$ cat config.mk
export PLATFORM = asap7
export DESIGN_NAME = rr_arbiter8
export DESIGN_NICKNAME = d
export VERILOG_FILES = /design/src/rtl/arb_pkg.sv /design/src/rtl/rr_pick8.sv /design/src/rtl/rr_arbiter8.sv
export SDC_FILE = /design/constraint.sdc
export NUM_CORES = 1
export LEC_CHECK = 0
export BUFFER_PORTS_ARGS = -buffer_cell BUFx4_ASAP7_75t_R
export CAP_MARGIN = 40
export CORE_MARGIN = 1
export CORE_UTILIZATION = 30
export CORNER = BC
export CTS_CLUSTER_DIAMETER = 8
export DETAILED_ROUTE_END_ITERATION = 7
export PLACE_DENSITY = 0.46
export RECOVER_POWER = 50
export SETUP_SLACK_MARGIN = 15.0
export SLEW_MARGIN = 20
export SYNTH_ARGS = -nofsm -noshare
export SYNTH_HDL_FRONTEND = slang
export SYNTH_SLANG_ARGS = --single-unit
$ cat constraint.sdc
# times in ps, capacitances in fF
create_clock -name clk -period 623 [get_ports clk]
set_input_delay 31.15 -clock clk [delete_from_list [all_inputs] [get_ports clk]]
set_output_delay 31.15 -clock clk [all_outputs]
set_load 0.5 [all_outputs]
$ cat src/rtl/arb_pkg.sv
// Shared constants and types for the eight-requester round-robin arbiter.
package arb_pkg;

  localparam int N_REQ = 8;
  localparam int IDX_W = 3;

  typedef enum logic {
    IDLE = 1'b0,
    BUSY = 1'b1
  } state_t;

  // Smallest width whose range covers 0 .. max_hold-1.
  function automatic int cnt_width(input int max_hold);
    int w;
    w = 8;
    for (int b = 8; b >= 1; b--) begin
      if ((32'sd1 << b) >= max_hold) begin
        w = b;
      end else begin
        w = w;
      end
    end
    return w;
  endfunction

endpackage

$ cat src/rtl/rr_pick8.sv
// Rotating-priority picker: first set request at or above ptr, wrapping 7 -> 0.
module rr_pick8
  import arb_pkg::*;
(
  input  logic [N_REQ-1:0] req,
  input  logic [IDX_W-1:0] ptr,
  output logic             found,
  output logic [IDX_W-1:0] idx
);

  logic [IDX_W-1:0] w_k;

  // Scan from the farthest offset down so the nearest set bit to ptr is written last.
  always_comb begin
    found = 1'b0;
    idx   = {IDX_W{1'b0}};
    w_k   = {IDX_W{1'b0}};
    for (int i = N_REQ - 1; i >= 0; i--) begin
      w_k = ptr + IDX_W'(i);
      if (req[w_k]) begin
        found = 1'b1;
        idx   = w_k;
      end else begin
        found = found;
      end
    end
  end

endmodule

$ cat src/rtl/rr_arbiter8.sv
// Eight-requester round-robin arbiter with registered one-hot grant.
// Define ARB_TIMEOUT_EN to enable the MAX_HOLD forced-release counter.
module rr_arbiter8
  import arb_pkg::*;
#(
  parameter int MAX_HOLD = 16
) (
  input  logic             clk,
  input  logic             rst_n,
  input  logic [N_REQ-1:0] req,
  input  logic             done,
  output logic [N_REQ-1:0] gnt,
  output logic [IDX_W-1:0] gnt_idx,
  output logic             gnt_valid,
  output logic             timeout
);

  if (MAX_HOLD < 2 || MAX_HOLD > 255) begin : g_bad_max_hold
    $error("rr_arbiter8: MAX_HOLD must be in 2..255");
  end

  state_t           r_state, w_state_nxt;
  logic [IDX_W-1:0] r_idx, w_idx_nxt;
  logic [IDX_W-1:0] r_ptr, w_ptr_nxt;
  logic             r_timeout, w_timeout_nxt;
  logic             w_found;
  logic [IDX_W-1:0] w_pick;
  logic             w_expired;
  logic             w_release;
  logic             w_new_grant;

  rr_pick8 u_pick (
    .req   (req),
    .ptr   (r_ptr),
    .found (w_found),
    .idx   (w_pick)
  );

`ifdef ARB_TIMEOUT_EN
  localparam int CNT_W = cnt_width(MAX_HOLD);

  logic [CNT_W-1:0] r_cnt, w_cnt_nxt;

  assign w_expired = (r_state == BUSY) && (r_cnt == CNT_W'(MAX_HOLD - 1));

  // Hold counter restarts on every grant, including a same-owner regrant, and saturates.
  always_comb begin
    w_cnt_nxt = r_cnt;
    if (w_new_grant) begin
      w_cnt_nxt = {CNT_W{1'b0}};
    end else if ((r_state == BUSY) && (r_cnt != {CNT_W{1'b1}})) begin
      w_cnt_nxt = r_cnt + {{(CNT_W-1){1'b0}}, 1'b1};
    end else begin
      w_cnt_nxt = r_cnt;
    end
  end

  always_ff @(posedge clk or negedge rst_n) begin
    if (!rst_n) begin
      r_cnt <= {CNT_W{1'b0}};
    end else begin
      r_cnt <= w_cnt_nxt;
    end
  end
`else
  assign w_expired = 1'b0;
`endif

  assign w_release = done | ~req[r_idx] | w_expired;

  // Next-state: a release hands over on the same edge; ptr already sits past the old owner.
  always_comb begin
    w_state_nxt   = r_state;
    w_idx_nxt     = r_idx;
    w_ptr_nxt     = r_ptr;
    w_timeout_nxt = 1'b0;
    w_new_grant   = 1'b0;
    case (r_state)
      IDLE: begin
        if (w_found) begin
          w_state_nxt = BUSY;
          w_idx_nxt   = w_pick;
          w_ptr_nxt   = w_pick + 3'd1;
          w_new_grant = 1'b1;
        end else begin
          w_idx_nxt = 3'd0;
        end
      end
      BUSY: begin
        if (w_release) begin
          w_timeout_nxt = w_expired & ~done & req[r_idx];
          if (w_found) begin
            w_idx_nxt   = w_pick;
            w_ptr_nxt   = w_pick + 3'd1;
            w_new_grant = 1'b1;
          end else begin
            w_state_nxt = IDLE;
            w_idx_nxt   = 3'd0;
          end
        end else begin
          w_state_nxt = BUSY;
        end
      end
      default: begin
        w_state_nxt = IDLE;
        w_idx_nxt   = 3'd0;
      end
    endcase
  end

  always_ff @(posedge clk or negedge rst_n) begin
    if (!rst_n) begin
      r_state   <= IDLE;
      r_idx     <= 3'd0;
      r_ptr     <= 3'd0;
      r_timeout <= 1'b0;
    end else begin
      r_state   <= w_state_nxt;
      r_idx     <= w_idx_nxt;
      r_ptr     <= w_ptr_nxt;
      r_timeout <= w_timeout_nxt;
    end
  end

  assign gnt       = (r_state == BUSY) ? (8'b0000_0001 << r_idx) : 8'h00;
  assign gnt_idx   = r_idx;
  assign gnt_valid = (r_state == BUSY);
  assign timeout   = r_timeout;

endmodule

==> metrics.txt, run 1 <==
I/O pin cnt=24; total CTS buffers=3; residual overflow from global routing=0; PostCTS Resize Cnt=0; Worst path slowest cell=DFFASRHQNx1_ASAP7_75t_R; run status=finished clean; Layout Area Growth over Synthesis=16.61%; number of instances in the synthesized netlist=188; number of global-route vias before repair=about 1700; wire length on M3=~250 um; clock-pin slew on the worst setup and hold paths=between 10 and 15 ps; RSZ-0062 raised after global routing=false; post-route M2 wirelength=between 200 and 250 um; final instance area=~25 um2; via density per instance=about 6.6; count of cell types in the netlist=37; critical path required time=roughly 640 ps; worst slew pin tran=112.2 ps; aggregate routed wire length=491 um; mean cell area of the mapped netlist=0.1130 um2; maximum cell stage delay along the critical path=between 60 and 70 ps; root buffer selected by CTS=BUFx2_ASAP7_75t_R; share of flip-flops with an asynchronous set or reset=100.0%; aggregate global-route resource usage=5.555%; Final Max Tran Viols=0; drt first pass iters=3; HPWL Detailed=around 410 um; Crit path buffers/inverters=2; latest clock arrival within the worst-skew pair=about 28 ps; minimum period implied by the final worst setup slack=346.4 ps; endpoint arrival time on the critical path=between 300 and 400 ps; number of placement rows=30; number of remaining DRC errors=0; cell taking the most area after synthesis=OA211x2_ASAP7_75t_R; Crit path max-delay family=simple AND/OR/NAND/NOR gates; I/O Buffers=22; Hold Path Class=in -> async; vias post-DR=roughly 1800; post-route worst hold slack=between 0.3 and 0.4 ps; placed cell areas=24.48 um2; fin util=36.54%; wire length per cell after detailed routing=1.832 um; Horiz. Die Dim=~10 um; Seq/Total Area, Yosys=around an eighth; most common cell in the synthesized netlist=OA211x2_ASAP7_75t_R; Core Region=approximately 68 um2; largest net degree at the start of global routing=20; Synth Warn #=1; final hold violation count=0; number of violations reported at the end of detailed-routing iteration 0=47; antenna-violating nets left=0; final worst clock skew=between 1.5 and 2 ps; prevailing post-synth register cell=DFFASRHQNx1_ASAP7_75t_R; final layout net count=220; height of the chip=around 10 um; register-to-register setup slack=277 ps; number of sinks on the clock net=7; adder and majority gate portion of the synthesized area=0%; synthesized-area fraction occupied by ao, oa, aoi and oai cells=34.59%; capturing point of the worst reg2reg path=r_ptr[1]; setup TNS=0 ps; share of synthesized cell area in and, or, nand and nor gates=35.96%; wire length of the first global-routing pass=about 800 um; M4 wire length=between 15 and 20 um; Starting Density=31.33%; source of the worst register-to-register timing path=r_ptr[1]; top cells by count, synth=OA211x2_ASAP7_75t_R, NAND2x1_ASAP7_75t_R, INVx1_ASAP7_75t_R; Setup-failing EPs final=0; total of max-cap violations=0; flip-flop and latch count after synthesis=7; post-synthesis instance area=between 20 and 25 um2; xor and xnor area share after synthesis=6.177%; hold buffers post-CTS=0; Die Footprint=108.5 um2; kind of launch point of the worst setup path=register; CTS Buffer Depth=2; gp weighted congestion=around 0.52; critical path peak fanout=19; portion of the clock cycle consumed by the worst path in the final layout=between 50% and 60%; leading post-synthesis cells by cell area=OA211x2_ASAP7_75t_R, DFFASRHQNx1_ASAP7_75t_R, NAND2x1_ASAP7_75t_R; total inserted antenna cells=0; worst-case reg-to-reg path depth=11; Relative slew margins=between 60% and 70%; post-synth top area share=between 10% and 20%; maximum operating frequency=around 2.9 GHz; clock tree from TritonCTS=done; share of final-layout standard cells stronger than drive strength 1=between 40% and 50%; post-CTS setup-driven buffer insertion count=0; CP Class=reg -> reg; maximum level of the CTS H-tree=1; dominant combinational cell family by area after synthesis=simple AND/OR/NAND/NOR gates; critical-path cell list=BUFx10 -> BUFx10 -> NOR2x1 -> XNOR2x2 -> OR3x1 -> OA211x2 -> OR3x1 -> AO21x1 -> NAND2x1 -> XNOR2x1 -> OA21x2; Worst setup EP type=register
==> worst max-delay path by stage <==
| stage | from | to | slack (ps) | cells past startpoint |
|---|---|---|---|---|
| 2_1_floorplan | r_ptr[1] | r_ptr[1] | 357 | 10 |
| 3_3_place_gp | r_ptr[1] | r_ptr[1] | 242 | 9 |
| 3_5_place_dp | r_ptr[1] | r_ptr[1] | 285 | 11 |
| 4_1_cts | r_ptr[1] | r_ptr[1] | 284 | 11 |
| 5_1_grt | r_ptr[0] | r_ptr[1] | 272 | 9 |
| 6_report | r_ptr[1] | r_ptr[1] | 277 | 11 |
==> cells by family after synthesis <==
| kind of cell | after synthesis |
|---|---|
| flops | 7 |
| simple gates | 79 |
| buf+inv | 31 |
| xor+xnor | 8 |
| compound gates | 61 |
| other cells | 2 |
==> flip-flops by register name, summed over array words and instances (netlist names) <==
name / flops
gnt_valid: 1
r_ptr: 3
gnt_idx: 3
==> stage by stage <==
step	worst slack (ps)	instances
2_1_floorplan	357.0	194
3_3_place_gp	242.0	262
3_5_place_dp	285.3	264
4_1_cts	283.7	268
5_1_grt	272.0	268
6_report	276.6	268
==> layout make-up <==
cell class	count	area, um2
Clock buffer	4	0.2916
Fill cell	370	43.03
Inverter	17	0.7727
Multi-Input combinational cell	148	16.30
Sequential cell	7	2.654
Tap cell	60	1.750
Tie cell	8	0.3499
Timing Repair Buffer	24	2.654
==> placed cells by master (no fill, tap or decap), types with 2 or more instances in the layout <==
cell type                netlist  final
NOR2x1_ASAP7_75t_R             5      5
AOI211x1_ASAP7_75t_R           3      3
OR3x1_ASAP7_75t_R             14     14
OA21x2_ASAP7_75t_R             7      7
AND3x1_ASAP7_75t_R             6      6
AO21x1_ASAP7_75t_R            10     10
BUFx2_ASAP7_75t_R              8      4
INVx2_ASAP7_75t_R              2      2
OAI21x1_ASAP7_75t_R            3      3
OR2x2_ASAP7_75t_R              6      6
AOI21x1_ASAP7_75t_R            3      3
AOI22x1_ASAP7_75t_R            2      2
OA211x2_ASAP7_75t_R           26     26
INVx1_ASAP7_75t_R             15     15
DFFASRHQNx1_ASAP7_75t_R        7      7
XNOR2x1_ASAP7_75t_R            2      2
AND4x1_ASAP7_75t_R             6      6
AO22x1_ASAP7_75t_R             2      2
BUFx10_ASAP7_75t_R             0      2
NAND2x1_ASAP7_75t_R           21     21
BUFx4_ASAP7_75t_R              0     22
TIEHIx1_ASAP7_75t_R            1      7
XNOR2x2_ASAP7_75t_R            5      5
AND2x2_ASAP7_75t_R             8      8
NOR3x1_ASAP7_75t_R             6      6
OR4x1_ASAP7_75t_R              4      4
AO211x2_ASAP7_75t_R            2      2
==> worst register-to-register path: stages, from the launching register on <==
cell and delay [ps]:
DFFASRHQNx1_ASAP7_75t_R 64, BUFx10_ASAP7_75t_R 33, BUFx10_ASAP7_75t_R 28, NOR2x1_ASAP7_75t_R 18, XNOR2x2_ASAP7_75t_R 32, OR3x1_ASAP7_75t_R 30, OA211x2_ASAP7_75t_R 36, OR3x1_ASAP7_75t_R 22
AO21x1_ASAP7_75t_R 20, NAND2x1_ASAP7_75t_R 16, XNOR2x1_ASAP7_75t_R 19, OA21x2_ASAP7_75t_R 17
==> layer usage <==
metal,vias up,GRT usage [%],share of wire [%]
M2,981,12.92,43
M6,0,0,0
M5,0,1.153,2.2
M7,-,0,0
M1,707,-,-
M4,22,0.8500,3.9
M3,55,11.76,51
Power of run 1 is left out: the tool's default activity adds up to more than one toggle a clock period on the data nets, which glitch-free logic cannot reach.
==> run 2: changes to the inputs <==
==> constraint.sdc (replaced) <==
# times in ps, capacitances in fF
create_clock -name clk -period 336 [get_ports clk]
set_input_delay 16.8 -clock clk [delete_from_list [all_inputs] [get_ports clk]]
set_output_delay 16.8 -clock clk [all_outputs]
set_load 0.5 [all_outputs]
==> run 2 against run 1 <==
Against the previous run:
- final cell count rose by 1.5%
- first-iteration DRC count decreased by 36%
- register-to-register slack lost 250 ps
- sequential share of layout area fell by 0.063 points
- utilization increased by 0.22 points
- critical path depth shrank 1
==> metrics.txt, run 2 (same netlist as run 1, synthesis figures left out) <==
run status=finished clean; Horiz. Die Dim=10.41 um (unchanged); final worst clock skew=2.225 ps (+0.5876 ps); residual overflow from global routing=0 (unchanged); critical path peak fanout=42 (+23); commonest non-fill, non-tap cell in the layout=OA211x2_ASAP7_75t_R; number of remaining DRC errors=0 (unchanged); height of the chip=10.41 um (unchanged); Starting Density=31.33% (unchanged); post-route worst hold slack=11.57 ps (+11.21 ps); fin util=36.75% (+0.22 points); Final Max Tran Viols=0 (unchanged); total CTS buffers=3 (unchanged); clock tree from TritonCTS=done; filler instances=364 (-1.6%); most frequent cells in the layout=OA211x2_ASAP7_75t_R, BUFx4_ASAP7_75t_R, NAND2x1_ASAP7_75t_R; Relative slew margins=73.22% (+8.3 points); wire length per cell after detailed routing=1.787 um (-2.5%); maximum level of the CTS H-tree=1 (unchanged); endpoint arrival time on the critical path=322 ps (-40 ps); I/O pin cnt=24 (unchanged); via density per instance=6.540 (-0.69%); M3 track demand over resource in global routing=11.76% (unchanged); number of violations reported at the end of detailed-routing iteration 0=30 (-36%); number of global-route vias before repair=1699 (+0.89%); CTS Buffer Depth=2 (unchanged); worst slew pin tran=85.69 ps (-26.52 ps); Core Region=67.80 um2 (unchanged); Worst setup EP type=register; HPWL Detailed=413.1 um (unchanged); global routing usage on M4=2.143% (+1.3 points); grt peak-use layer=M2; total inserted antenna cells=0 (unchanged); vias post-DR=1779 (+0.79%); maximum operating frequency=3.256 GHz (+13%); clock-pin slew on the worst setup and hold paths=12 ps (about the same); drt first pass iters=3 (unchanged); gp weighted congestion=0.5120 (-1.8%); Die Footprint=108.5 um2 (unchanged); setup TNS=0 ps (unchanged); Hold Path Class=in -> async; antenna-violating nets left=0 (unchanged); root buffer selected by CTS=BUFx2_ASAP7_75t_R; share of final-layout standard cells stronger than drive strength 1=43.87% (+1.1 points); Setup-failing EPs final=0 (unchanged); RSZ-0062 raised after global routing=false; largest net degree at the start of global routing=43 (+110%); final hold violation count=0 (unchanged); kind of launch point of the worst setup path=register; critical path required time=351 ps (-288 ps); total of max-cap violations=0 (unchanged); global-route track usage on M2=12.42% (-0.50 points); minimum period implied by the final worst setup slack=307.1 ps (-39.29 ps); aggregate global-route resource usage=5.627% (+0.072 points); aggregate routed wire length=486 um (-1.0%); portion of the clock cycle consumed by the worst path in the final layout=91.39% (+36 points); final layout net count=224 (+1.8%); wire length of the first global-routing pass=815 um (+2.0%); I/O Buffers=22 (unchanged); Layout Area Growth over Synthesis=17.30%; CP Class=reg -> reg; latest clock arrival within the worst-skew pair=28 ps (about the same); post-CTS setup-driven buffer insertion count=0 (unchanged); number of sinks on the clock net=7 (unchanged); number of placement rows=30 (unchanged)
[run 2: stage by stage]
stage / setup slack, ps / area (um2) / std cells
3_3_place_gp: 39.39 / 24.48 / 266
4_1_cts: 38.80 / 24.92 / 272
2_1_floorplan: 70.00 / 21.51 / 194
3_5_place_dp: 40.80 / 24.48 / 266
5_1_grt: 26.07 / 24.92 / 272
6_report: 28.92 / 24.92 / 272
[run 2: worst paths after layout]
| kind | from | to | slack [ps] | depth (start not counted) |
|---|---|---|---|---|
| worst min-delay path | rst_n | gnt_idx[1] | 12 | 3 |
| worst min register to register | r_ptr[2] | r_ptr[2] | 65 | 2 |
| worst max register to register | r_ptr[1] | r_ptr[1] | 29 | 10 |
| max in group asynchronous | rst_n | gnt_idx[0] | 312 | 3 |
| min in group clk | done | r_ptr[0] | 28 | 4 |
| worst max-delay path | r_ptr[1] | r_ptr[1] | 29 | 10 |
[run 2: layer usage]
| layer | vias to the layer above | routed length (um) | share of wire (%) |
|---|---|---|---|
| M1 | 715 | - | - |
| M2 | 957 | 189 | 39 |
| M3 | 88 | 245 | 50 |
| M4 | 19 | 38 | 7.8 |
| M5 | 0 | 12 | 2.5 |
| M6 | 0 | 0 | 0 |
| M7 | - | 0 | 0 |
[run 2: area by class of cell]
type | instances | area (um2) | share of cell area, %
inverters | 17 | 0.7727 | 3.101
flip-flops and latches | 7 | 2.654 | 10.65
well taps | 60 | 1.750 | 7.022
repair buffers | 28 | 2.799 | 11.23
multi-input cells | 148 | 16.30 | 65.42
tie cells | 8 | 0.3499 | 1.404
clock buffers | 4 | 0.2916 | 1.170
[run 2: timing repair]
| action | CTS | global route |
|---|---|---|
| endpoints found under the setup margin | 0 | 0 |
| endpoints found under the hold margin | 7 | 0 |
| hold buffers | 2 | 0 |
| resized for setup | 0 | 0 |
[run 2: critical path: stages (launching register included)]
cell and delay [ps]:
DFFASRHQNx1_ASAP7_75t_R 43, BUFx6f_ASAP7_75t_R 23, NOR2x1_ASAP7_75t_R 21, XNOR2x2_ASAP7_75t_R 31, OR3x1_ASAP7_75t_R 30, OA211x2_ASAP7_75t_R 36, OR3x1_ASAP7_75t_R 21, AO21x1_ASAP7_75t_R 20
NAND2x1_ASAP7_75t_R 16, XNOR2x1_ASAP7_75t_R 19, OA21x2_ASAP7_75t_R 16
Power of run 2 is left out for the same reason.
==> run 3: changes to the inputs <==
--- a/config.mk
+++ b/config.mk
@@ -10,9 +10,10 @@
 export CORE_MARGIN = 1
 export CORE_UTILIZATION = 30
 export CORNER = BC
+export CTS_BUF_LIST = BUFx16f_ASAP7_75t_R
 export CTS_CLUSTER_DIAMETER = 8
 export DETAILED_ROUTE_END_ITERATION = 7
-export PLACE_DENSITY = 0.46
+export PLACE_DENSITY = 0.48
 export RECOVER_POWER = 50
 export SETUP_SLACK_MARGIN = 15.0
 export SLEW_MARGIN = 20
==> constraint.sdc (replaced) <==
# times in ps, capacitances in fF
create_clock -name clk -period 255 [get_ports clk]
set_input_delay 51 -clock clk [delete_from_list [all_inputs] [get_ports clk]]
set_output_delay 51 -clock clk [all_outputs]
set_load 0.5 [all_outputs]
==> run 3 against run 2 <==
Against the previous run:
- the run now ends with setup timing unresolved
- critical path depth unchanged
- non-clock buffer count up 33
- worst setup slack worse by 52 ps
- register-to-register slack worse by 52 ps
- largest cell class unchanged
==> metrics.txt, run 3 (same netlist as run 1, synthesis figures left out) <==
CTS Buffer Depth=2 (unchanged); commonest non-fill, non-tap cell in the layout=BUFx3_ASAP7_75t_R; clock-pin slew on the worst setup and hold paths=6 ps (-7 ps); final layout net count=257 (+15%); number of sinks on the clock net=7 (unchanged); critical path required time=268 ps (-83 ps); aggregate global-route resource usage=6.016% (+0.39 points); wire length on M3=262 um (+6.9%); aggregate routed wire length=527 um (+8.4%); number of remaining DRC errors=0 (unchanged); Crit path max-delay family=compound AO/OA/AOI/OAI gates; kind of launch point of the worst setup path=register; height of the chip=10.41 um (unchanged); root buffer selected by CTS=BUFx16f_ASAP7_75t_R; Worst path slowest cell=DFFASRHQNx1_ASAP7_75t_R; Horiz. Die Dim=10.41 um (unchanged); number of violations reported at the end of detailed-routing iteration 0=57 (+90%); portion of the clock cycle consumed by the worst path in the final layout=109.2% (+18 points); maximum cell stage delay along the critical path=51 ps (+8 ps); Starting Density=31.33% (unchanged); largest net degree at the start of global routing=15 (-65%); critical path peak fanout=6 (-86%); maximum operating frequency=3.591 GHz (+10%); Setup-failing EPs final=6 (+6); M4 wire length=23 um (-39%); worst slew pin tran=50.19 ps (-35.50 ps); Worst setup EP type=register; number of placement rows=30 (unchanged); placed cell areas=27.69 um2 (+13%); total CTS buffers=3 (unchanged); source of the worst register-to-register timing path=r_ptr[1]; run status=finished, violations left; most frequent cells in the layout=BUFx3_ASAP7_75t_R, OA211x2_ASAP7_75t_R, BUFx4_ASAP7_75t_R; final instance area=29.31 um2 (+18%); minimum period implied by the final worst setup slack=278.5 ps (-28.63 ps); clock tree from TritonCTS=done; RSZ-0062 raised after global routing=true; Layout Area Growth over Synthesis=37.96%; post-CTS setup-driven buffer insertion count=0 (unchanged); wire length of the first global-routing pass=843 um (+3.4%); endpoint arrival time on the critical path=292 ps (-30 ps); Hold Path Class=in -> async; CP Class=reg -> reg; HPWL Detailed=443.3 um (+7.3%); Die Footprint=108.5 um2 (unchanged); share of final-layout standard cells stronger than drive strength 1=54.29% (+10 points); Relative slew margins=84.32% (+11 points); residual overflow from global routing=0 (unchanged); via density per instance=6.187 (-5.4%); final hold violation count=0 (unchanged); antenna-violating nets left=0 (unchanged); register-to-register setup slack=-23 ps (-52 ps); capturing point of the worst reg2reg path=r_ptr[1]; gp weighted congestion=0.5200 (+1.6%); I/O pin cnt=24 (unchanged); maximum level of the CTS H-tree=1 (unchanged); Final Max Tran Viols=0 (unchanged); total inserted antenna cells=0 (unchanged); vias post-DR=1887 (+6.1%); I/O Buffers=22 (unchanged); total of max-cap violations=0 (unchanged); worst setup slack after layout=-23.45 ps (-52.37 ps); critical-path cell list=BUFx6f -> NOR2x1 -> XNOR2x2 -> OR3x2 -> OA211x2 -> AOI22x1 -> AO211x2 -> AND2x2 -> XNOR2x1 -> OA21x2; post-route M2 wirelength=228 um (+21%); drt first pass iters=3 (unchanged); worst-case reg-to-reg path depth=10 (unchanged); Crit path buffers/inverters=1 (unchanged); latest clock arrival within the worst-skew pair=27 ps (about the same); final worst clock skew=0.8192 ps (-1.406 ps); failing checks=setup timing; number of global-route vias before repair=1765 (+3.9%); Core Region=67.80 um2 (unchanged); wire length per cell after detailed routing=1.728 um (-3.3%)
run 3: how the worst max path moves through the flow:
stage | depth (start not counted) | startpoint | to
after global routing | 10 | r_ptr[1] | r_ptr[1]
final | 10 | r_ptr[1] | r_ptr[1]
after floorplan | 11 | r_ptr[1] | r_ptr[1]
after CTS | 11 | r_ptr[1] | r_ptr[1]
after global placement | 11 | r_ptr[1] | r_ptr[1]
after detailed placement | 11 | r_ptr[1] | r_ptr[1]
run 3: final cells by class:
type	count	area, um2
flip-flops and latches	7	2.654
clock buffers	3	0.9623
inverters	17	0.7873
fillers	371	38.49
multi-input cells	148	16.55
well taps	60	1.750
clock inverters	1	0.04374
tie cells	8	0.3499
repair buffers	61	6.211
run 3: metal layers:
| metal | GRT usage [%] | part of all wire (%) |
|---|---|---|
| M2 | 14.08 | 43 |
| M3 | 12.50 | 50 |
| M4 | 1.183 | 4.4 |
| M5 | 1.191 | 2.3 |
| M6 | 0 | 0 |
| M7 | 0 | 0 |
run 3: stage by stage:
stage,setup slack [ps],util (%),hold slack [ps],TNS (ps),instances
global route,-30.69,43.23,24.57,-142.9,305
floorplan,-9.530,-,34.10,-20.36,194
finish,-23.45,43.23,24.32,-97.39,305
detailed placement,-24.71,40.84,54.42,-113.8,299
CTS,-21.59,42.90,24.51,-92.90,305
global placement,-21.58,40.84,54.21,-95.47,299
run 3: repair_timing:
item	in CTS	in global routing
pin swaps	3	5
hold buffers	0	0
gates cloned	2	0
resized for setup	9	4
setup endpoints to repair	6	6
Power of run 3 is left out for the same reason.
